$ cat src/rtl/rx_pkg.sv
// Shared RX/TX definitions for the 4-ASK link: symbol encodings, nominal
// levels and the error saturation helper.
package rx_pkg;

    localparam int RX_WIDTH = 18;

    localparam logic [1:0] SYM_M3 = 2'b00;
    localparam logic [1:0] SYM_M1 = 2'b01;
    localparam logic [1:0] SYM_P1 = 2'b10;
    localparam logic [1:0] SYM_P3 = 2'b11;

    // Nominal inner level a = 0.25 and the initial threshold 2a.
    localparam logic signed [RX_WIDTH-1:0] A_NOM        = 18'sd32768;
    localparam logic signed [RX_WIDTH-1:0] REF_INIT_DEF = 18'sd65536;

    // Clamp a two-bit-wider signed value into the RX_WIDTH signed range.
    function automatic logic signed [RX_WIDTH-1:0] sat_err(input logic signed [RX_WIDTH+1:0] v);
        logic signed [RX_WIDTH+1:0] hi;
        logic signed [RX_WIDTH+1:0] lo;
        hi = {3'b000, {(RX_WIDTH-1){1'b1}}};
        lo = {3'b111, {(RX_WIDTH-1){1'b0}}};
        if (v > hi)
            return hi[RX_WIDTH-1:0];
        else if (v < lo)
            return lo[RX_WIDTH-1:0];
        return v[RX_WIDTH-1:0];
    endfunction

endpackage

$ cat src/rtl/rx_ref_level_est.sv
// Running reference-level estimator: averages |y| over 2^AVG_LOG2 decided
// samples and publishes the mean as the slicer threshold. Never reports 0.
module rx_ref_level_est
    import rx_pkg::*;
#(
    parameter int                 WIDTH    = 18,
    parameter int                 AVG_LOG2 = 10,
    parameter logic [WIDTH-1:0]   REF_INIT = REF_INIT_DEF
) (
    input  logic                  sys_clk,
    input  logic                  reset,
    input  logic                  in_v,
    input  logic signed [WIDTH-1:0] in_y,
    output logic [WIDTH-1:0]      ref_level
);

    localparam logic [WIDTH-1:0] MAX_POS = {1'b0, {(WIDTH-1){1'b1}}};
    localparam logic [WIDTH-1:0] MIN_NEG = {1'b1, {(WIDTH-1){1'b0}}};
    localparam logic [WIDTH-1:0] ONE     = {{(WIDTH-1){1'b0}}, 1'b1};

    logic [WIDTH-1:0]          abs_y;
    logic [WIDTH+AVG_LOG2-1:0] acc;
    logic [WIDTH+AVG_LOG2-1:0] sum;
    logic [AVG_LOG2-1:0]       cnt;
    logic [WIDTH-1:0]          mean;

    // Magnitude of the input; the most negative code saturates to full scale.
    always_comb begin
        abs_y = in_y;
        if (in_y[WIDTH-1])
            abs_y = (in_y == MIN_NEG) ? MAX_POS : -in_y;
        sum  = acc + {{AVG_LOG2{1'b0}}, abs_y};
        mean = sum[WIDTH+AVG_LOG2-1:AVG_LOG2];
    end

    // Accumulate per sample; on the last sample of the window publish the mean.
    always_ff @(posedge sys_clk) begin
        if (reset) begin
            acc       <= '0;
            cnt       <= '0;
            ref_level <= REF_INIT;
        end else if (in_v) begin
            if (&cnt) begin
                acc       <= '0;
                cnt       <= '0;
                ref_level <= (mean == '0) ? ONE : mean;
            end else begin
                acc <= sum;
                cnt <= cnt + 1'b1;
            end
        end
    end

endmodule

$ cat src/rtl/rx_symbol_slicer.sv
// 4-ASK decision device: picks one sample per symbol at phase_sel, slices it
// against the adaptive threshold and reports symbol, slicer error and the
// reference level. sym_valid is a one-cycle pulse with no back-pressure;
// sym_out/err_out are valid in that cycle and hold until the next pulse.
module rx_symbol_slicer
    import rx_pkg::*;
#(
    parameter int                       WIDTH      = 18,
    parameter int                       OVERSAMPLE = 4,
    parameter int                       AVG_LOG2   = 10,
    parameter logic signed [WIDTH-1:0]  REF_INIT   = REF_INIT_DEF,
    localparam int                      PH_W       = (OVERSAMPLE > 1) ? $clog2(OVERSAMPLE) : 1
) (
    input  logic                    sys_clk,
    input  logic                    reset,
    input  logic                    sam_clk_en,
    input  logic                    sym_clk_en,
    input  logic [PH_W-1:0]         phase_sel,
    input  logic signed [WIDTH-1:0] y_in,
    output logic [1:0]              sym_out,
    output logic                    sym_valid,
    output logic signed [WIDTH-1:0] err_out,
    output logic [WIDTH-1:0]        ref_level
);

    localparam logic [PH_W-1:0] PH_ONE = {{(PH_W-1){1'b0}}, 1'b1};

    logic [PH_W-1:0]          ph;
    logic [PH_W-1:0]          cur_ph;
    logic signed [WIDTH-1:0]  y_cap;
    logic                     cap_v;

    logic signed [WIDTH+1:0]  y_w;
    logic signed [WIDTH+1:0]  r_w;
    logic signed [WIDTH+1:0]  a_w;
    logic signed [WIDTH+1:0]  outer_w;
    logic signed [WIDTH+1:0]  lvl_w;
    logic signed [WIDTH+1:0]  diff_w;
    logic [1:0]               sym_d;

    // The symbol strobe marks phase 0; the counter then runs from 1.
    assign cur_ph = sym_clk_en ? '0 : ph;

    // Phase counter advances on samples only; a bare symbol strobe is ignored.
    always_ff @(posedge sys_clk) begin
        if (reset)
            ph <= '0;
        else if (sam_clk_en)
            ph <= sym_clk_en ? PH_ONE : ph + PH_ONE;
    end

    // Capture the sample at the selected phase.
    always_ff @(posedge sys_clk) begin
        if (reset) begin
            cap_v <= 1'b0;
            y_cap <= '0;
        end else begin
            cap_v <= sam_clk_en && (cur_ph == phase_sel);
            if (sam_clk_en && (cur_ph == phase_sel))
                y_cap <= y_in;
        end
    end

    // Slice against +/-R and form the error against the ideal level.
    always_comb begin
        y_w     = {{2{y_cap[WIDTH-1]}}, y_cap};
        r_w     = {2'b00, ref_level};
        a_w     = r_w >>> 1;
        outer_w = r_w + a_w;
        sym_d   = SYM_M3;
        lvl_w   = -outer_w;
        if (y_w >= r_w) begin
            sym_d = SYM_P3;
            lvl_w = outer_w;
        end else if (!y_cap[WIDTH-1]) begin
            sym_d = SYM_P1;
            lvl_w = a_w;
        end else if (y_w >= -r_w) begin
            sym_d = SYM_M1;
            lvl_w = -a_w;
        end
        diff_w = y_w - lvl_w;
    end

    // Register decision outputs; they hold between pulses.
    always_ff @(posedge sys_clk) begin
        if (reset) begin
            sym_out   <= SYM_M3;
            sym_valid <= 1'b0;
            err_out   <= '0;
        end else begin
            sym_valid <= cap_v;
            if (cap_v) begin
                sym_out <= sym_d;
                err_out <= sat_err(diff_w);
            end
        end
    end

    rx_ref_level_est #(
        .WIDTH    (WIDTH),
        .AVG_LOG2 (AVG_LOG2),
        .REF_INIT (REF_INIT)
    ) u_ref_est (
        .sys_clk   (sys_clk),
        .reset     (reset),
        .in_v      (cap_v),
        .in_y      (y_cap),
        .ref_level (ref_level)
    );

endmodule
$ cat config.mk
export PLATFORM = ihp-sg13g2
export DESIGN_NAME = rx_symbol_slicer
export DESIGN_NICKNAME = d
export VERILOG_FILES = /design/src/rtl/rx_pkg.sv /design/src/rtl/rx_ref_level_est.sv /design/src/rtl/rx_symbol_slicer.sv
export SDC_FILE = /design/constraint.sdc
export NUM_CORES = 1
export LEC_CHECK = 0
export BUFFER_PORTS_ARGS = -buffer_cell sg13g2_buf_2
export CORE_MARGIN = 35
export CORE_UTILIZATION = 40
export DETAILED_ROUTE_END_ITERATION = 8
export MAX_ROUTING_LAYER = Metal4
export SYNTH_ARGS = -nofsm -noshare
export SYNTH_HDL_FRONTEND = slang
export SYNTH_SLANG_ARGS = --single-unit
export TNS_END_PERCENT = 30
$ cat constraint.sdc
create_clock -name sys_clk -period 10.5 [get_ports sys_clk]
set_input_delay 0 -clock sys_clk [delete_from_list [all_inputs] [get_ports sys_clk]]
set_output_delay 0 -clock sys_clk [all_outputs]
set_load 0.005 [all_outputs]
$ cat ihp-sg13g2_excerpts/config.mk
# From ihp-sg13g2/config.mk (excerpt)
# A value set with ?= is a default, which the design's own settings replace.
export DONT_USE_CELLS += \
sg13g2_lgcp_1 \
sg13g2_sighold \
sg13g2_slgcp_1 \
sg13g2_dfrbp_2
export IO_PLACER_V ?= Metal2
export IO_PLACER_H ?= Metal3
export MIN_ROUTING_LAYER    ?= Metal2
export MAX_ROUTING_LAYER    ?= Metal5
$ cat ihp-sg13g2_excerpts/tech.lef
# From ihp-sg13g2/lef/sg13g2_tech.lef (excerpt)
LAYER Metal1
  TYPE ROUTING ;
  DIRECTION HORIZONTAL ;
  PITCH 0.42 ;
  WIDTH 0.16 ;
END Metal1
LAYER Metal2
  TYPE ROUTING ;
  DIRECTION VERTICAL ;
  PITCH 0.48 ;
  WIDTH 0.20 ;
END Metal2
LAYER Metal3
  TYPE ROUTING ;
  DIRECTION HORIZONTAL ;
  PITCH 0.42 ;
  WIDTH 0.20 ;
END Metal3
LAYER Metal4
  TYPE ROUTING ;
  DIRECTION VERTICAL ;
  PITCH 0.48 ;
  WIDTH 0.20 ;
END Metal4
LAYER Metal5
  TYPE ROUTING ;
  DIRECTION HORIZONTAL ;
  PITCH 0.42 ;
  WIDTH 0.20 ;
END Metal5
# From ihp-sg13g2/lef/sg13g2_stdcell.lef (excerpt)
SITE CoreSite
  CLASS CORE ;
  SIZE 0.48 BY 3.78 ;
END CoreSite
$ cat ihp-sg13g2_excerpts/setRC.tcl
# From ihp-sg13g2/setRC.tcl (excerpt)
# kohm/um and pF/um, for estimates until the routed wires are extracted.
set_layer_rc -layer Metal2 -resistance 2.53519E-03 -capacitance 1.69121E-04
set_layer_rc -layer Metal3 -resistance 1.54329E-03 -capacitance 1.82832E-04
set_layer_rc -layer Metal4 -resistance 6.31424E-04 -capacitance 1.66454E-04
set_layer_rc -layer Metal5 -resistance 6.84051E-04 -capacitance 8.57431E-05
set_wire_rc -signal -resistance 2.07259E-03 -capacitance 1.73072E-04
set_wire_rc -clock -resistance 2.48603E-03 -capacitance 1.44812E-04
$ cat ihp-sg13g2_excerpts/cells.lib
/* Excerpt of the cell library that the flow read, with its values unchanged. It holds, for a
   selection of cell families, the type with the most total area after synthesis of the first run.
   It also covers part of the worst setup path after layout of the first run. Delay tables are given
   for some arcs of that path, cut to the rows and columns near its slews and loads. Of an arc's
   conditions, only those that set its delay on the path are kept. Other cells, attributes and
   tables are omitted. */
/* ihp-sg13g2/lib/sg13g2_stdcell_typ_1p20V_25C.lib */
library (sg13g2_stdcell_typ_1p20V_25C) {
  delay_model : table_lookup;
  capacitive_load_unit (1,pf);
  leakage_power_unit : "1pW";
  time_unit : "1ns";
  voltage_unit : "1V";
  input_threshold_pct_fall : 50;
  input_threshold_pct_rise : 50;
  nom_temperature : 25;
  nom_voltage : 1.2;
  output_threshold_pct_fall : 50;
  output_threshold_pct_rise : 50;
  slew_lower_threshold_pct_fall : 20;
  slew_lower_threshold_pct_rise : 20;
  slew_upper_threshold_pct_fall : 80;
  slew_upper_threshold_pct_rise : 80;
  operating_conditions (sg13g2_stdcell_typ_1p20V_25C) {
    process : 1;
    temperature : 25;
    voltage : 1.2;
  }
  lu_table_template (TIMING_DELAY_7x7ds1) {
    variable_1 : input_net_transition;
    variable_2 : total_output_net_capacitance;
  }
  cell (sg13g2_a21oi_1) {
    area : 9.072;
    cell_leakage_power : 114.477;
    pin (Y) {
      direction : "output";
      function : "!((A1*A2)+B1)";
    }
    pin (A1) {
      direction : "input";
      capacitance : 0.00301392;
      rise_capacitance : 0.00298592;
      fall_capacitance : 0.00304192;
    }
    pin (A2) {
      direction : "input";
      capacitance : 0.00304949;
      rise_capacitance : 0.00309582;
      fall_capacitance : 0.00300316;
    }
    pin (B1) {
      direction : "input";
      capacitance : 0.00287829;
      rise_capacitance : 0.0029488;
      fall_capacitance : 0.00280779;
    }
  }
  cell (sg13g2_a221oi_1) {
    area : 14.5152;
    pin (Y) {
      direction : "output";
      function : "!((A1*A2)+(B1*B2)+C1)";
      timing () {
        related_pin : "B2";
        timing_sense : negative_unate;
        timing_type : combinational;
        when : "(A1 * !A2 * B1 * !C1)";
        cell_rise (TIMING_DELAY_7x7ds1) {
          index_1 ("0.0186, 0.0966");
          index_2 ("0.001, 0.0234");
          values ( \
            "0.107336, 0.3069", \
            "0.136267, 0.33759" \
          );
        }
      }
    }
    pin (A1) {
      direction : "input";
      capacitance : 0.00296655;
      rise_capacitance : 0.00294125;
      fall_capacitance : 0.00299185;
    }
    pin (A2) {
      direction : "input";
      capacitance : 0.00300247;
      rise_capacitance : 0.00305076;
      fall_capacitance : 0.00295419;
    }
    pin (B1) {
      direction : "input";
      capacitance : 0.00292453;
      rise_capacitance : 0.00291621;
      fall_capacitance : 0.00293285;
    }
    pin (B2) {
      direction : "input";
      capacitance : 0.00302059;
      rise_capacitance : 0.00308525;
      fall_capacitance : 0.00295594;
    }
    pin (C1) {
      direction : "input";
      capacitance : 0.0028559;
      rise_capacitance : 0.00293337;
      fall_capacitance : 0.00277843;
    }
  }
  cell (sg13g2_buf_1) {
    area : 7.2576;
    pin (X) {
      direction : "output";
      function : "A";
      timing () {
        related_pin : "A";
        timing_sense : positive_unate;
        timing_type : combinational;
        cell_rise (TIMING_DELAY_7x7ds1) {
          index_1 ("0.0186, 0.0966, 0.174, 0.3294, 0.6408");
          index_2 ("0.0234, 0.039, 0.0648");
          values ( \
            "0.115315, 0.158891, 0.230819", \
            "0.149228, 0.192875, 0.26469", \
            "0.170779, 0.214343, 0.286279", \
            "0.202704, 0.246186, 0.317797", \
            "0.249008, 0.292117, 0.363637" \
          );
        }
      }
    }
    pin (A) {
      direction : "input";
      capacitance : 0.00226339;
      rise_capacitance : 0.00229273;
      fall_capacitance : 0.00223405;
    }
  }
  cell (sg13g2_dfrbpq_1) {
    area : 48.9888;
    cell_leakage_power : 510.516;
    pin (Q) {
      direction : "output";
      function : "IQ";
    }
    pin (CLK) {
      direction : "input";
      capacitance : 0.00276968;
      rise_capacitance : 0.00296935;
      fall_capacitance : 0.00253673;
    }
    pin (D) {
      direction : "input";
      capacitance : 0.00141962;
      rise_capacitance : 0.00140953;
      fall_capacitance : 0.00142972;
    }
    pin (RESET_B) {
      direction : "input";
      capacitance : 0.00508666;
      rise_capacitance : 0.00509659;
      fall_capacitance : 0.00507838;
    }
    ff (IQ,IQN) {
      clear : "RESET_B'";
      clocked_on : "CLK";
      next_state : "D";
    }
  }
  cell (sg13g2_nor2_1) {
    area : 7.2576;
    cell_leakage_power : 82.9235;
    pin (Y) {
      direction : "output";
      function : "!(A+B)";
    }
    pin (A) {
      direction : "input";
      capacitance : 0.00304068;
      rise_capacitance : 0.00301218;
      fall_capacitance : 0.00306918;
    }
    pin (B) {
      direction : "input";
      capacitance : 0.00291906;
      rise_capacitance : 0.00299277;
      fall_capacitance : 0.00284534;
    }
  }
  cell (sg13g2_nor2b_2) {
    area : 12.7008;
    pin (Y) {
      direction : "output";
      function : "!(A+!B_N)";
      timing () {
        related_pin : "A";
        timing_sense : negative_unate;
        timing_type : combinational;
        cell_rise (TIMING_DELAY_7x7ds1) {
          index_1 ("0.0186, 0.0966, 0.174");
          index_2 ("0.001, 0.0468");
          values ( \
            "0.0307219, 0.166918", \
            "0.0513053, 0.202243", \
            "0.0617032, 0.235822" \
          );
        }
      }
    }
    pin (A) {
      direction : "input";
      capacitance : 0.00567165;
      rise_capacitance : 0.00582798;
      fall_capacitance : 0.00551533;
    }
    pin (B_N) {
      direction : "input";
      capacitance : 0.00268047;
      rise_capacitance : 0.00272502;
      fall_capacitance : 0.00263592;
    }
  }
  cell (sg13g2_o21ai_1) {
    area : 9.072;
    cell_leakage_power : 126.64;
    pin (Y) {
      direction : "output";
      function : "!((A1+A2)*B1)";
      timing () {
        related_pin : "B1";
        timing_sense : negative_unate;
        timing_type : combinational;
        when : "(!A1 * A2)";
        cell_rise (TIMING_DELAY_7x7ds1) {
          index_1 ("0.0186, 0.0966");
          index_2 ("0.001, 0.0234");
          values ( \
            "0.0262113, 0.103863", \
            "0.049992, 0.147256" \
          );
        }
      }
    }
    pin (A1) {
      direction : "input";
      capacitance : 0.00337155;
      rise_capacitance : 0.00346418;
      fall_capacitance : 0.00327892;
    }
    pin (A2) {
      direction : "input";
      capacitance : 0.0033406;
      rise_capacitance : 0.00352754;
      fall_capacitance : 0.00315366;
    }
    pin (B1) {
      direction : "input";
      capacitance : 0.00320963;
      rise_capacitance : 0.00329962;
      fall_capacitance : 0.00311964;
    }
  }
}
; Word level (Yosys, flattened, before mapping)
; Cells that the tools add are included.
[totals]
in_bits = 24
output_inout_bits = 39
wordCells = 48
reg_bits = 98
[classes]
addsub = 9
n_reduce_logical = 4
magnitude_cmp = 4
eq_ne = 2
n_mux = 20
[ops]
columns = cell, n
row1 = two-way mux 18 bit, 6
row2 = two-way mux 20 bit, 3
row3 = adder 28 x 18 -> 28 bit, 1
row4 = two-way mux 28 bit, 1
row5 = greater-or-equal comparator 18 x 20 -> 1 bit, 1
row6 = > comparator 20 x 18 -> 1 bit (second input constant), 1
row7 = < comparator 20 x 18 -> 1 bit (second input constant), 1
row8 = negation 17 -> 20 bit, 1
row9 = negation 18 -> 20 bit, 1
row10 = negation 19 -> 20 bit, 1
row11 = subtractor 18 x 20 -> 20 bit, 1
row12 = adder 18 x 17 -> 19 bit, 1
row13 = greater-or-equal comparator 18 x 19 -> 1 bit, 1
row14 = == test 18 bit (second input constant), 1
row15 = logical NOT 18 bit, 1
row16 = negation 18 bit, 1
row17 = AND reduction 11 bit, 1
row18 = adder 10 x 1 -> 10 bit (second input constant), 1
row19 = two-way mux 10 bit, 1
row20 = AND reduction 10 bit, 1
row21 = two-way mux 2 bit, 4
row22 = two-way mux 1 bit, 5
row23 = adder 2 x 1 -> 2 bit (second input constant), 1
row24 = == test 2 bit, 1
row25 = logical AND 1 bit, 1

; Longest topological paths before layout
; Gate-level depths: netlist of the first run.
[depth]
word_depth = 12
depth_mapped = 27
ltp_nobuf = 20

; Cells and area by module
; From an unflattened synthesis of the first run, not the netlist that was laid out.
[unflattened]
hier_cells = 1516
area_unflattened_um2 = 18688.3
[by_module_without_submodules]
columns = module, instances, area_per_inst_um2, cells_per_inst, seq_area_each_um2
row1 = rx_symbol_slicer, 1, 9967.6, 850, 2057.5
row2 = rx_ref_level_est, 1, 8720.6, 666, 2743.4

; Worst setup path after synthesis of the first run
; Ideal clock, no wire load.
[synth_timing]
path_type = register to register
startpoint = reg u_ref_est.ref_level[3]
endpoint = reg err_out[16]
path_slack_ns = 7.084
path_buffers = 4
required_ns = 10.372
period_less_slack_ns = 3.416
path_stages_with_launch = 25
setup_time_ns = 0.128
arrival_ns = 3.288
cell_sequence = dfrbpq_1 -> buf_8 -> nor4_2 -> and4_1 -> buf_8 -> buf_8 -> a21oi_2 -> a221oi_1 -> nand4_1 -> nor3_2 -> a21oi_2 -> a221oi_1 -> a22oi_1 -> a221oi_1 -> nor3_2 -> nor4_2 -> o21ai_1 -> a221oi_1 -> nand4_1 -> nand3_1 -> buf_4 -> a221oi_1 -> nor2b_2 -> mux2_1 -> o21ai_1
[synth_between]
elab_chain_len = 12
word_cells_on_any_way = 18
classes_between = 5 x add/sub / 4 x order compare / 9 x mux
[synth_lines]
columns = item, line_no
row1 = "start, declared", rx_ref_level_est.sv:14  ; output logic [WIDTH-1:0] ref_level
row2 = "start signal, assigned", rx_ref_level_est.sv:46  ; ref_level <= (mean == '0) ? ONE : mean;
row3 = adder 18 x 17 -> 19 bit or negation 18 -> 20 bit (tied branches), "rx_symbol_slicer.sv:69, rx_symbol_slicer.sv:78"
row4 = negation 19 -> 20 bit or greater-or-equal comparator 18 x 20 -> 1 bit (tied branches), "rx_symbol_slicer.sv:71, rx_symbol_slicer.sv:78"
row5 = two-way mux 20 bit, rx_symbol_slicer.sv:78  ; end else if (y_w >= -r_w) begin
row6 = two-way mux 20 bit, rx_symbol_slicer.sv:75  ; end else if (!y_cap[WIDTH-1]) begin
row7 = two-way mux 20 bit *, rx_symbol_slicer.sv:72  ; if (y_w >= r_w) begin
row8 = subtractor 18 x 20 -> 20 bit *, rx_symbol_slicer.sv:82  ; diff_w = y_w - lvl_w;
row9 = < comparator 20 x 18 -> 1 bit, rx_pkg.sv:24  ; else if (v < lo)
row10 = two-way mux 1 bit, rx_pkg.sv:24
row11 = two-way mux 1 bit, rx_pkg.sv:22  ; if (v > hi)
row12 = two-way mux 1 bit, rx_symbol_slicer.sv:93  ; if (cap_v) begin
row13 = two-way mux 1 bit, rx_symbol_slicer.sv:87  ; if (reset) begin
row14 = two-way mux 18 bit *, rx_pkg.sv:26  ; return v[RX_WIDTH-1:0];
row15 = "end signal, assigned", rx_symbol_slicer.sv:95  ; err_out <= sat_err(diff_w);
row16 = "end, declared", rx_symbol_slicer.sv:22  ; output logic signed [WIDTH-1:0] err_out,
; Mark *: on every way between the ends. The rest lies on a longest branch, timed or not. The select of a mux whose other input is x is not followed.
; A chain may end at the register's enable or synchronous reset.

; Worst setup path in the final report of the first run
[layout_timing]
startpoint = reg u_ref_est.ref_level[1]
endpoint = reg err_out[16]
; Same word-level chain as after synthesis.

; Cells and area after synthesis of the first run, for the excerpt's cell types
[synth_cells_by_type]
columns = cell_type, n, area_um2
row1 = dfrbpq_1, 98, 4800.9
row2 = nor2_1, 215, 1560.4
row3 = o21ai_1, 163, 1478.7
row4 = a21oi_1, 117, 1061.4
row5 = buf_1, 121, 878.2
row6 = a221oi_1, 32, 464.5
row7 = nor2b_2, 1, 12.7
row8 = other types (28), 785, 8106.6
row9 = all cells, 1532, 18363.4

; Slew, load and delay along the final worst setup path of the first run
; Loads are pin plus wire capacitance. Wire resistance can move a delay away from a plain table lookup.
[layout_path_start]
path_type = register to register
launch_clk_at_ns = 0.2966
[layout_arcs]
columns = cell_type, arc, edges, input_wire_delay_ns, in_slew_ns, fanout, load_cap_pF, arc_delay_ns, t_out_ns
row1 = dfrbpq_1, CLK -> Q, rise -> fall, 0.0000, 0.0295, 8, 0.0356, 0.2412, 0.5378
row2 = nor2_1, A -> Y, fall -> rise, 0.0004, 0.1142, 5, 0.0376, 0.2921, 0.8303
row3 = and4_1, C -> X, rise -> rise, 0.0006, 0.3194, 2, 0.0088, 0.2478, 1.0787
row4 = buf_1, A -> X, rise -> rise, 0.0001, 0.0633, 8, 0.0366, 0.1713, 1.2500
row5 = buf_1, A -> X, rise -> rise, 0.0005, 0.1544, 8, 0.0333, 0.1928, 1.4432
row6 = nand3_1, B -> Y, rise -> fall, 0.0003, 0.1416, 4, 0.0161, 0.1920, 1.6355
row7 = a21o_1, B1 -> X, fall -> fall, 0.0001, 0.1728, 1, 0.0043, 0.1555, 1.7911
row8 = o21ai_1, B1 -> Y, fall -> rise, 0.0000, 0.0337, 3, 0.0142, 0.0788, 1.8699
row9 = a21oi_1, A1 -> Y, rise -> fall, 0.0003, 0.1722, 4, 0.0173, 0.1779, 2.0481
row10 = a221oi_1, C1 -> Y, fall -> rise, 0.0001, 0.1385, 7, 0.0334, 0.3508, 2.3990
row11 = buf_1, A -> X, rise -> rise, 0.0002, 0.4673, 8, 0.0355, 0.2567, 2.6558
row12 = buf_1, A -> X, rise -> rise, 0.0004, 0.1522, 8, 0.0326, 0.1902, 2.8464
row13 = and2_1, B -> X, rise -> rise, 0.0003, 0.1388, 4, 0.0167, 0.1624, 3.0091
row14 = a221oi_1, B2 -> Y, rise -> fall, 0.0001, 0.0808, 1, 0.0048, 0.0912, 3.1004
row15 = o21ai_1, A2 -> Y, fall -> rise, 0.0000, 0.0932, 3, 0.0231, 0.2481, 3.3486
row16 = a22oi_1, A2 -> Y, rise -> fall, 0.0007, 0.2557, 3, 0.0130, 0.1823, 3.5316
row17 = nand2_1, B -> Y, fall -> rise, 0.0000, 0.1256, 2, 0.0087, 0.0880, 3.6196
row18 = nor3_1, C -> Y, rise -> fall, 0.0001, 0.0740, 1, 0.0042, 0.0499, 3.6696
row19 = a221oi_1, B2 -> Y, fall -> rise, 0.0000, 0.0585, 3, 0.0126, 0.2254, 3.8951
row20 = nand4_1, C -> Y, rise -> fall, 0.0001, 0.2206, 1, 0.0043, 0.1596, 4.0548
row21 = nand3_1, B -> Y, fall -> rise, 0.0000, 0.1009, 5, 0.0254, 0.1438, 4.1986
row22 = a221oi_1, C1 -> Y, rise -> fall, 0.0006, 0.1237, 1, 0.0066, 0.0750, 4.2742
row23 = nor2b_2, A -> Y, fall -> rise, 0.0001, 0.1457, 2, 0.0116, 0.0962, 4.3705
row24 = mux2_1, S -> X, rise -> fall, 0.0001, 0.0820, 1, 0.0037, 0.1737, 4.5443
row25 = o21ai_1, B1 -> Y, fall -> rise, 0.0000, 0.0373, 1, 0.0047, 0.0455, 4.5898
[layout_capture]
arrival_ns = 4.5899
required_ns = 10.6698
path_slack_ns = 6.0798

==> results of run 1 <==
[sequential cells by signal, summed over array words and instances (netlist names), 2 cells and up]
name                 count
u_ref_est.cnt           10
err_out                 18
y_cap                   18
ph                       2
sym_out                  2
u_ref_est.ref_level     18
u_ref_est.acc           28
[per-layer routing]
layer / global-route usage (%) / vias up / wire length [um]
Metal5: - / - / 0
Metal4: 0.298 / 0 / 2930
Metal3: 12.2 / 413 / 21000
Metal2: 18.9 / 5087 / 24500
Metal1: - / 5622 / -
[cells in the mapped netlist, types with 2 or more instances]
cell type / count / area, um2
nor4_2: 4 / 87.1
o21ai_1: 163 / 1480
nor2b_1: 32 / 290
buf_2: 19 / 172
nand3b_1: 14 / 178
nor2_1: 215 / 1560
nand2b_1: 28 / 254
nor3_1: 56 / 508
or2_1: 13 / 118
dfrbpq_1: 98 / 4800
buf_1: 121 / 878
mux2_1: 36 / 653
a221oi_1: 32 / 464
xnor2_1: 71 / 1030
xor2_1: 24 / 348
nand4_1: 30 / 327
nand3_1: 59 / 535
and3_1: 11 / 140
a22oi_1: 52 / 564
or4_1: 6 / 87.1
and4_1: 6 / 87.1
a21oi_1: 117 / 1060
nand2_1: 139 / 1010
or3_1: 13 / 165
a21o_1: 21 / 267
buf_4: 4 / 58.1
inv_1: 63 / 343
buf_8: 4 / 94.3
nor4_1: 20 / 218
nor3_2: 3 / 49.0
and2_1: 53 / 481
a21oi_2: 2 / 29.0
[per-stage QoR]
stage	hold WS [ns]	power, uW	std cells	setup WS (ns)	cell area [um2]
after floorplan	0.131	606	1629	7.08	19100
after global placement	0.177	637	1669	6.30	19300
after detailed placement	0.172	639	1669	6.17	19300
after CTS	0.00453	1010	1720	6.16	20500
after global routing	0.0183	1030	1720	5.68	20500
final	0.0134	1000	1720	6.08	20500
[final timing paths]
| check | startpoint | end | slack (ns) | depth (start not counted) |
|---|---|---|---|---|
| setup / recovery | u_ref_est.ref_level[1] | err_out[16] | 6.08 | 24 |
| hold / removal | sym_clk_en | ph[1] | 0.01 | 5 |
| setup reg to reg | u_ref_est.ref_level[1] | err_out[16] | 6.08 | 24 |
| hold reg to reg | u_ref_est.cnt[9] | u_ref_est.cnt[9] | 0.29 | 2 |
[layout make-up]
type	count	area (um2)	area share, %
clock buffer	17	749	3.66
timing repair buffer	208	1800	8.80
multi-input combinational	1221	12000	58.6
sequential	98	4800	23.4
inverter	64	350	1.71
clock inverter	14	76.2	0.372
tie	98	711	3.47
[power by group]
group	switching [uW]	internal (uW)
clock	128	232
sequential	4.87	514
combinational	75.7	45.7
total	209	792
[worst max-delay path, cell delays in order (launching register included)]
cell and delay, ns:
dfrbpq_1 0.24, nor2_1 0.29, and4_1 0.25, buf_1 0.17, buf_1 0.19, nand3_1 0.19, a21o_1 0.16, o21ai_1 0.08
a21oi_1 0.18, a221oi_1 0.35, buf_1 0.26, buf_1 0.19, and2_1 0.16, a221oi_1 0.09, o21ai_1 0.25, a22oi_1 0.18
nand2_1 0.09, nor3_1 0.05, a221oi_1 0.23, nand4_1 0.16, nand3_1 0.14, a221oi_1 0.08, nor2b_2 0.10, mux2_1 0.17
o21ai_1 0.05
[timing repair]
action                                  CTS  global route
gates resized for setup                   0             0
endpoints found under the setup margin    0             0
endpoints found under the hold margin    23             0
hold buffers                             20             0
[logic make-up (layout without fill, tap and decap cells)]
kind of cell,count (synthesis),in the layout,share of synthesized area [%]
AO/OA/AOI/OAI,387,387,21.0
XOR/XNOR,95,95,7.51
buffers and inverters,212,303,8.46
flip-flops,98,98,26.1
multiplexers,36,36,3.56
other,1,98,0.0395
AND/OR/NAND/NOR,703,703,33.2
==> impl_metrics.env, run 1 <==
export IMPL_outcome="finished, violations left"
export IMPL_failed_checks="fanout limit"
export IMPL_cts_buffer_depth=2
export IMPL_rsz0062_at_grt="false"
export IMPL_crit_arrival_ns=4.59
export IMPL_die_w_um=284
export IMPL_fill_cells=2827
export IMPL_setup_violations=0
export IMPL_p_per_area_nw_per_um2=48.9
export IMPL_cp_required_ns=10.67
export IMPL_slew_viol_final=0
export IMPL_drv_fanout=1
export IMPL_hpwl_mm=39.2
export IMPL_synthCells=1532
export IMPL_nNetsFinal=1732
export IMPL_clkTransAtPathRegs_ns=0.03
export IMPL_leakagePower_uw=1.58
export IMPL_start_util_pct=41.3
export IMPL_drive_gt1_share_pct=5.23
export IMPL_taps=0
export IMPL_tightest_slew_ns=0.548
export IMPL_synth_warnings=1
export IMPL_ys_types=35
export IMPL_drt_iter0_markers=807
export IMPL_clock_latency_ns=0.31
export IMPL_ys_flop_type="dfrbpq_1"
export IMPL_skew_ns=0.0130
export IMPL_diodes=0
export IMPL_cp_start_kind="flop"
export IMPL_relSlewSlack_pct=78.1
export IMPL_endpoint_kind="flop"
export IMPL_cts_max_level=4
export IMPL_ir_drop_v=0.000774
export IMPL_ys_ff_latch=98
export IMPL_antenna_found_initial=0
export IMPL_drtAntennaViolNets=0
export IMPL_io_buffers=62
export IMPL_ys_seq_area_share_pct=26.1
export IMPL_die_y_um=284
export IMPL_firstDrtPassIters=5
export IMPL_critPathKind="reg -> reg"
export IMPL_avgSynthCellArea_um2=12.0
export IMPL_final_cell_mix="215 x nor2_1, 163 x o21ai_1, 139 x nand2_1"
export IMPL_rows=55
export IMPL_area_delta_synth_final_pct=11.6
export IMPL_fin_setup_tns_ns=0
export IMPL_cts_buffers=17
export IMPL_grt_start_max_net_pins=17
export IMPL_clock_sinks=98
export IMPL_grt_pass1_wl_mm=73.0
export IMPL_holdCritPathClass="in -> reg"
export IMPL_num_vias=11122
export IMPL_post_route_min_period_ns=4.42
export IMPL_io_pins=63
export IMPL_wl_per_cell_um=28.1
export IMPL_postCtsSetupBuffers=0
export IMPL_grt_overflow_total=0
export IMPL_final_common_cell="nor2_1"
export IMPL_fmax_mhz=226
export IMPL_vias_per_cell=6.47
export IMPL_final_util_pct=46.0
export IMPL_crit_path_max_fanout=8
export IMPL_fin_crit_sh_pct=42.1
export IMPL_drv_cap=0
export IMPL_grt_pass1_vias=10640
export IMPL_cts_tree="done"
export IMPL_dieArea_um2=80800
export IMPL_drc=0
export IMPL_route_final_wire_length_mm=48.4
export IMPL_place_gp_congestion=0.631
export IMPL_grt_use_total_pct=10.6
export IMPL_hold_violations=0
export IMPL_syn_cell_area_um2=18400
export IMPL_cts_root_buffer="buf_8"
export IMPL_core_area_um2=44500
(Power assumes the default switching activity.)
==> run 2: changes to the inputs <==
- clock period: 10.5 -> 4.38 ns (I/O delays scaled with it)
==> run 2 against run 1 <==
Compared with the run above: the run still ends with fanout limit unresolved; critical path depth down 3; worst hold slack better by 0.23 ns; global-route usage increased by 0.18 points; critical path type unchanged; critical endpoint is now u_ref_est.ref_level[0]; largest cell class unchanged.
==> impl_metrics.env, run 2 (synthesized netlist as in run 1, its figures left out) <==
export IMPL_num_vias=11501
export IMPL_final_cell_mix="215 x nor2_1, 163 x o21ai_1, 142 x buf_1"
export IMPL_grt_pass1_wl_mm=74.7
export IMPL_grt_pass1_vias=10887
export IMPL_io_pins=63
export IMPL_multi_input_area_um2=12000
export IMPL_drc=0
export IMPL_taps=0
export IMPL_slew_viol_final=0
export IMPL_tightest_slew_ns=0.461
export IMPL_endpoint_kind="flop"
export IMPL_crit_path_max_fanout=8
export IMPL_cts_buffers=17
export IMPL_power_uw=2410
export IMPL_die_y_um=284
export IMPL_start_util_pct=41.3
export IMPL_skew_ns=0.0138
export IMPL_hpwl_mm=39.9
export IMPL_grt_use_total_pct=10.8
export IMPL_die_w_um=284
export IMPL_area_delta_synth_final_pct=13.1
export IMPL_cts_root_buffer="buf_8"
export IMPL_nNetsFinal=1762
export IMPL_relSlewSlack_pct=81.6
export IMPL_holdCritPathClass="in -> reg"
export IMPL_io_buffers=62
export IMPL_cts_max_level=4
export IMPL_fin_setup_tns_ns=0
export IMPL_antenna_found_initial=0
export IMPL_clock_sinks=98
export IMPL_route_final_wire_length_mm=49.4
export IMPL_crit_arrival_ns=4.28
export IMPL_post_route_min_period_ns=4.09
export IMPL_diodes=0
export IMPL_drt_iter0_markers=926
export IMPL_setup_violations=0
export IMPL_dieArea_um2=80800
export IMPL_ir_drop_v=0.00549
export IMPL_grt_start_max_net_pins=17
export IMPL_core_area_um2=44500
export IMPL_fmax_mhz=244
export IMPL_outcome="finished, violations left"
export IMPL_rsz0062_at_grt="false"
export IMPL_clock_latency_ns=0.31
export IMPL_grt_overflow_total=0
export IMPL_hold_violations=0
export IMPL_critPathKind="reg -> reg"
export IMPL_seqCellArea_um2=4800
export IMPL_rows=55
export IMPL_cp_start_kind="flop"
export IMPL_final_common_cell="nor2_1"
export IMPL_drv_cap=0
export IMPL_top_register="u_ref_est.acc"
export IMPL_leakagePower_uw=1.56
export IMPL_drtAntennaViolNets=0
export IMPL_drv_fanout=1
export IMPL_vias_per_cell=6.57
export IMPL_cts_tree="done"
export IMPL_firstDrtPassIters=5
export IMPL_wl_per_cell_um=28.2
export IMPL_cp_required_ns=4.57
export IMPL_place_gp_congestion=0.678
export IMPL_cts_buffer_depth=2
export IMPL_fill_cells=2822
export IMPL_largest_register_ffs=28
export IMPL_failed_checks="fanout limit"
export IMPL_fin_crit_sh_pct=93.4
export IMPL_p_per_area_nw_per_um2=116
export IMPL_clkTransAtPathRegs_ns=0.03
export IMPL_drive_gt1_share_pct=6.06
run 2: cell types whose count changed in the layout (fill, tap and decap cells not counted), sizes merged:
cell	delta
dlygate4sd3	+1
buf	+29
run 2: area by class of cell:
class                   instances  area share (%)
inverters                      64            1.69
flip-flops and latches         98            23.1
clock inverters                14           0.367
clock buffers                  17            3.61
multi-input cells            1221            57.9
repair buffers                238            9.91
tie cells                      98            3.42
run 2: report_power, final:
part,switching (uW),internal (uW)
sequential,14.0,1230
combinational,182,117
clock,302,557
run 2: per-layer routing:
layer   vias to the layer above  track usage (%)  wire length [um]
Metal1                     5673                -                 -
Metal3                      563             12.1             21100
Metal2                     5265             19.7             24700
Metal5                        -                -                 0
Metal4                        0            0.261              3540
run 2: repair_timing:
action / 4_1_cts / 5_1_grt
gates resized for setup: 0 / 3
setup endpoints to repair: 0 / 13
hold endpoints to repair: 26 / 2
hold buffers: 20 / 1
setup buffers: 0 / 22
run 2: final timing paths:
path                     from                      to  slack (ns)  cells past startpoint
min reg2reg  u_ref_est.cnt[9]        u_ref_est.cnt[9]        0.30                      2
max reg2reg         y_cap[12]  u_ref_est.ref_level[0]        0.29                     21
min              phase_sel[0]               y_cap[17]        0.25                      6
max                 y_cap[12]  u_ref_est.ref_level[0]        0.29                     21
run 2: stage by stage:
step / instance area, um2 / worst slack [ns] / hold WS (ns) / cells / util [%]
3_3_place_gp: 19400 / 0.322 / 0.219 / 1676 / 43.6
5_1_grt: 20800 / 0.00388 / 0.242 / 1750 / 46.7
2_1_floorplan: 19100 / 0.964 / 0.131 / 1629 / -
4_1_cts: 20600 / 0.196 / 0.00457 / 1727 / 46.2
3_5_place_dp: 19400 / 0.165 / 0.231 / 1676 / 43.6
6_report: 20800 / 0.288 / 0.247 / 1750 / 46.7
run 2: critical path, stage by stage (launching register included):
cell and delay [ns]:
dfrbpq_1 0.20, buf_1 0.16, inv_1 0.20, nand4_1 0.23, or3_2 0.29, and4_1 0.12
a21oi_1 0.17, nand2_1 0.14, nand3_1 0.07, and4_1 0.24, nand4_1 0.14, and4_1 0.13
nor2_1 0.15, a221oi_1 0.11, nor4_1 0.20, or3_1 0.18, a21oi_1 0.19, nor4_2 0.30
and2_1 0.25, a22oi_1 0.11, nor4_1 0.26, or2_1 0.13
==> run 3: changes to the inputs <==
- PLACE_DENSITY: not set -> 0.6
==> run 3 against run 2 <==
Compared with the run above: the flow still finishes with violations (fanout limit); clock power is essentially flat; sequential share of layout area is essentially flat; via count shrank 2.7%; die area is the same; highest routed layer unchanged.
==> impl_metrics.env, run 3 (synthesized netlist as in run 1, its figures left out) <==
export IMPL_fin_area_um2=20800
export IMPL_die_y_um=284
export IMPL_io_buffers=62
export IMPL_leakagePower_uw=1.55
export IMPL_drt_iter0_markers=706
export IMPL_crit_path_max_incr_delay_ns=0.37
export IMPL_dpl_cell_area_um2=19500
export IMPL_grt_start_max_net_pins=17
export IMPL_cp_required_ns=4.57
export IMPL_rows=55
export IMPL_rrSetupSlack_ns=0.30
export IMPL_cp_cell_sequence="buf_1 -> buf_1 -> nor4_1 -> a21oi_1 -> o21ai_1 -> nand4_1 -> o21ai_1 -> a221oi_1 -> buf_1 -> buf_1 -> and2_1 -> a221oi_1 -> o21ai_1 -> a22oi_1 -> nand2_1 -> nor3_1 -> a221oi_1 -> nand4_1 -> nand3_1 -> o21ai_1 -> and2_1 -> a221oi_1 -> nor2_1"
export IMPL_route_final_wire_length_mm=48.9
export IMPL_outcome="finished, violations left"
export IMPL_fin_crit_sh_pct=93.2
export IMPL_drc=0
export IMPL_critPathKind="reg -> reg"
export IMPL_rsz0062_at_grt="false"
export IMPL_relSlewSlack_pct=82.2
export IMPL_cpMaxStageDelayCell="o21ai_1"
export IMPL_failed_checks="fanout limit"
export IMPL_grt_pass1_vias=10913
export IMPL_crit_path_max_fanout=8
export IMPL_cts_tree="done"
export IMPL_antenna_found_initial=0
export IMPL_hold_violations=0
export IMPL_clock_latency_ns=0.31
export IMPL_diodes=0
export IMPL_area_delta_synth_final_pct=13.0
export IMPL_crit_arrival_ns=4.27
export IMPL_cts_buffer_depth=2
export IMPL_fin_setup_tns_ns=0
export IMPL_place_gp_congestion=0.623
export IMPL_io_pins=63
export IMPL_cts_resized=0
export IMPL_drive_gt1_share_pct=5.42
export IMPL_cts_root_buffer="buf_8"
export IMPL_top_register="u_ref_est.acc"
export IMPL_grt_use_total_pct=10.8
export IMPL_clock_sinks=98
export IMPL_drv_cap=0
export IMPL_fill_cells=2864
export IMPL_clkTransAtPathRegs_ns=0.03
export IMPL_drv_fanout=1
export IMPL_start_util_pct=41.3
export IMPL_core_area_um2=44500
export IMPL_cts_max_level=4
export IMPL_endpoint_kind="flop"
export IMPL_fmax_mhz=245
export IMPL_final_cell_mix="215 x nor2_1, 163 x o21ai_1, 151 x buf_1"
export IMPL_largest_register_ffs=28
export IMPL_cp_start_kind="flop"
export IMPL_p_per_area_nw_per_um2=116
export IMPL_slew_viol_final=0
export IMPL_drtAntennaViolNets=0
export IMPL_ff2ff_path_depth=23
export IMPL_ir_drop_v=0.0114
export IMPL_hold_depth=5
export IMPL_vias_per_cell=6.39
export IMPL_holdCritPathClass="in -> reg"
export IMPL_dieArea_um2=80800
export IMPL_grt_pass1_wl_mm=74.9
export IMPL_hpwl_mm=40.0
export IMPL_setup_violations=0
export IMPL_tightest_slew_ns=0.445
export IMPL_post_route_min_period_ns=4.08
export IMPL_grt_overflow_total=0
export IMPL_nNetsFinal=1764
export IMPL_skew_ns=0.0202
export IMPL_final_common_cell="nor2_1"
export IMPL_cts_buffers=17
export IMPL_taps=0
export IMPL_num_vias=11188
export IMPL_wl_per_cell_um=27.9
export IMPL_firstDrtPassIters=5
export IMPL_die_w_um=284
run 3: changes by cell type in the layout (fill, tap and decap cells not counted), sizes merged:
cell	before	now
buf	234	235
dlygate4sd3	21	22
run 3: metal layers:
layer / track usage, % / vias up / routed length, um / share of wire [%]
Metal1: - / 5673 / - / -
Metal2: 19.5 / 5115 / 24900 / 51
Metal3: 12.5 / 400 / 21500 / 44
Metal4: 0.125 / 0 / 2480 / 5.1
Metal5: - / - / 0 / 0
run 3: where the power goes:
group	switching (uW)	internal, uW	total (uW)
Sequential	14.1	1230	1250
Combinational	179	114	293
Clock	301	557	859
run 3: metrics by stage:
stage	setup slack [ns]	util (%)	hold WS, ns	instances	total power [uW]
5_1_grt	0.0282	46.6	0.240	1752	2490
2_1_floorplan	0.964	-	0.131	1629	1450
4_1_cts	0.324	46.4	0.227	1741	2420
3_3_place_gp	0.427	43.8	0.230	1688	1530
6_report	0.299	46.6	0.218	1752	2400
3_5_place_dp	0.330	43.8	0.233	1688	1530
run 3: final cells by class:
class	count	area [um2]	share of cell area (%)
Multi-Input combinational cell	1221	12000	57.8
Clock inverter	14	76.2	0.367
Tie cell	98	711	3.43
Timing Repair Buffer	240	2060	9.94
Clock buffer	17	749	3.61
Inverter	64	350	1.69
Sequential cell	98	4800	23.1
run 3: worst max-delay path: cells and delay by family, from the launching register on:
family,cells,cell delay [ns]
compound gates,10,1.73
simple gates,9,1.28
buf+inv,4,0.77
flops,1,0.21
run 3: worst paths after layout:
check                         start          endpoint
max reg2reg  u_ref_est.ref_level[1]       err_out[15]
min                    phase_sel[0]             cap_v
min reg2reg        u_ref_est.cnt[9]  u_ref_est.cnt[9]
max          u_ref_est.ref_level[1]       err_out[15]
run 3: what timing repair did:
action | in CTS | in global routing
setup buffers | 0 | 11
hold buffers | 22 | 0
endpoints found under the hold margin | 23 | 0
setup endpoints to repair | 0 | 4
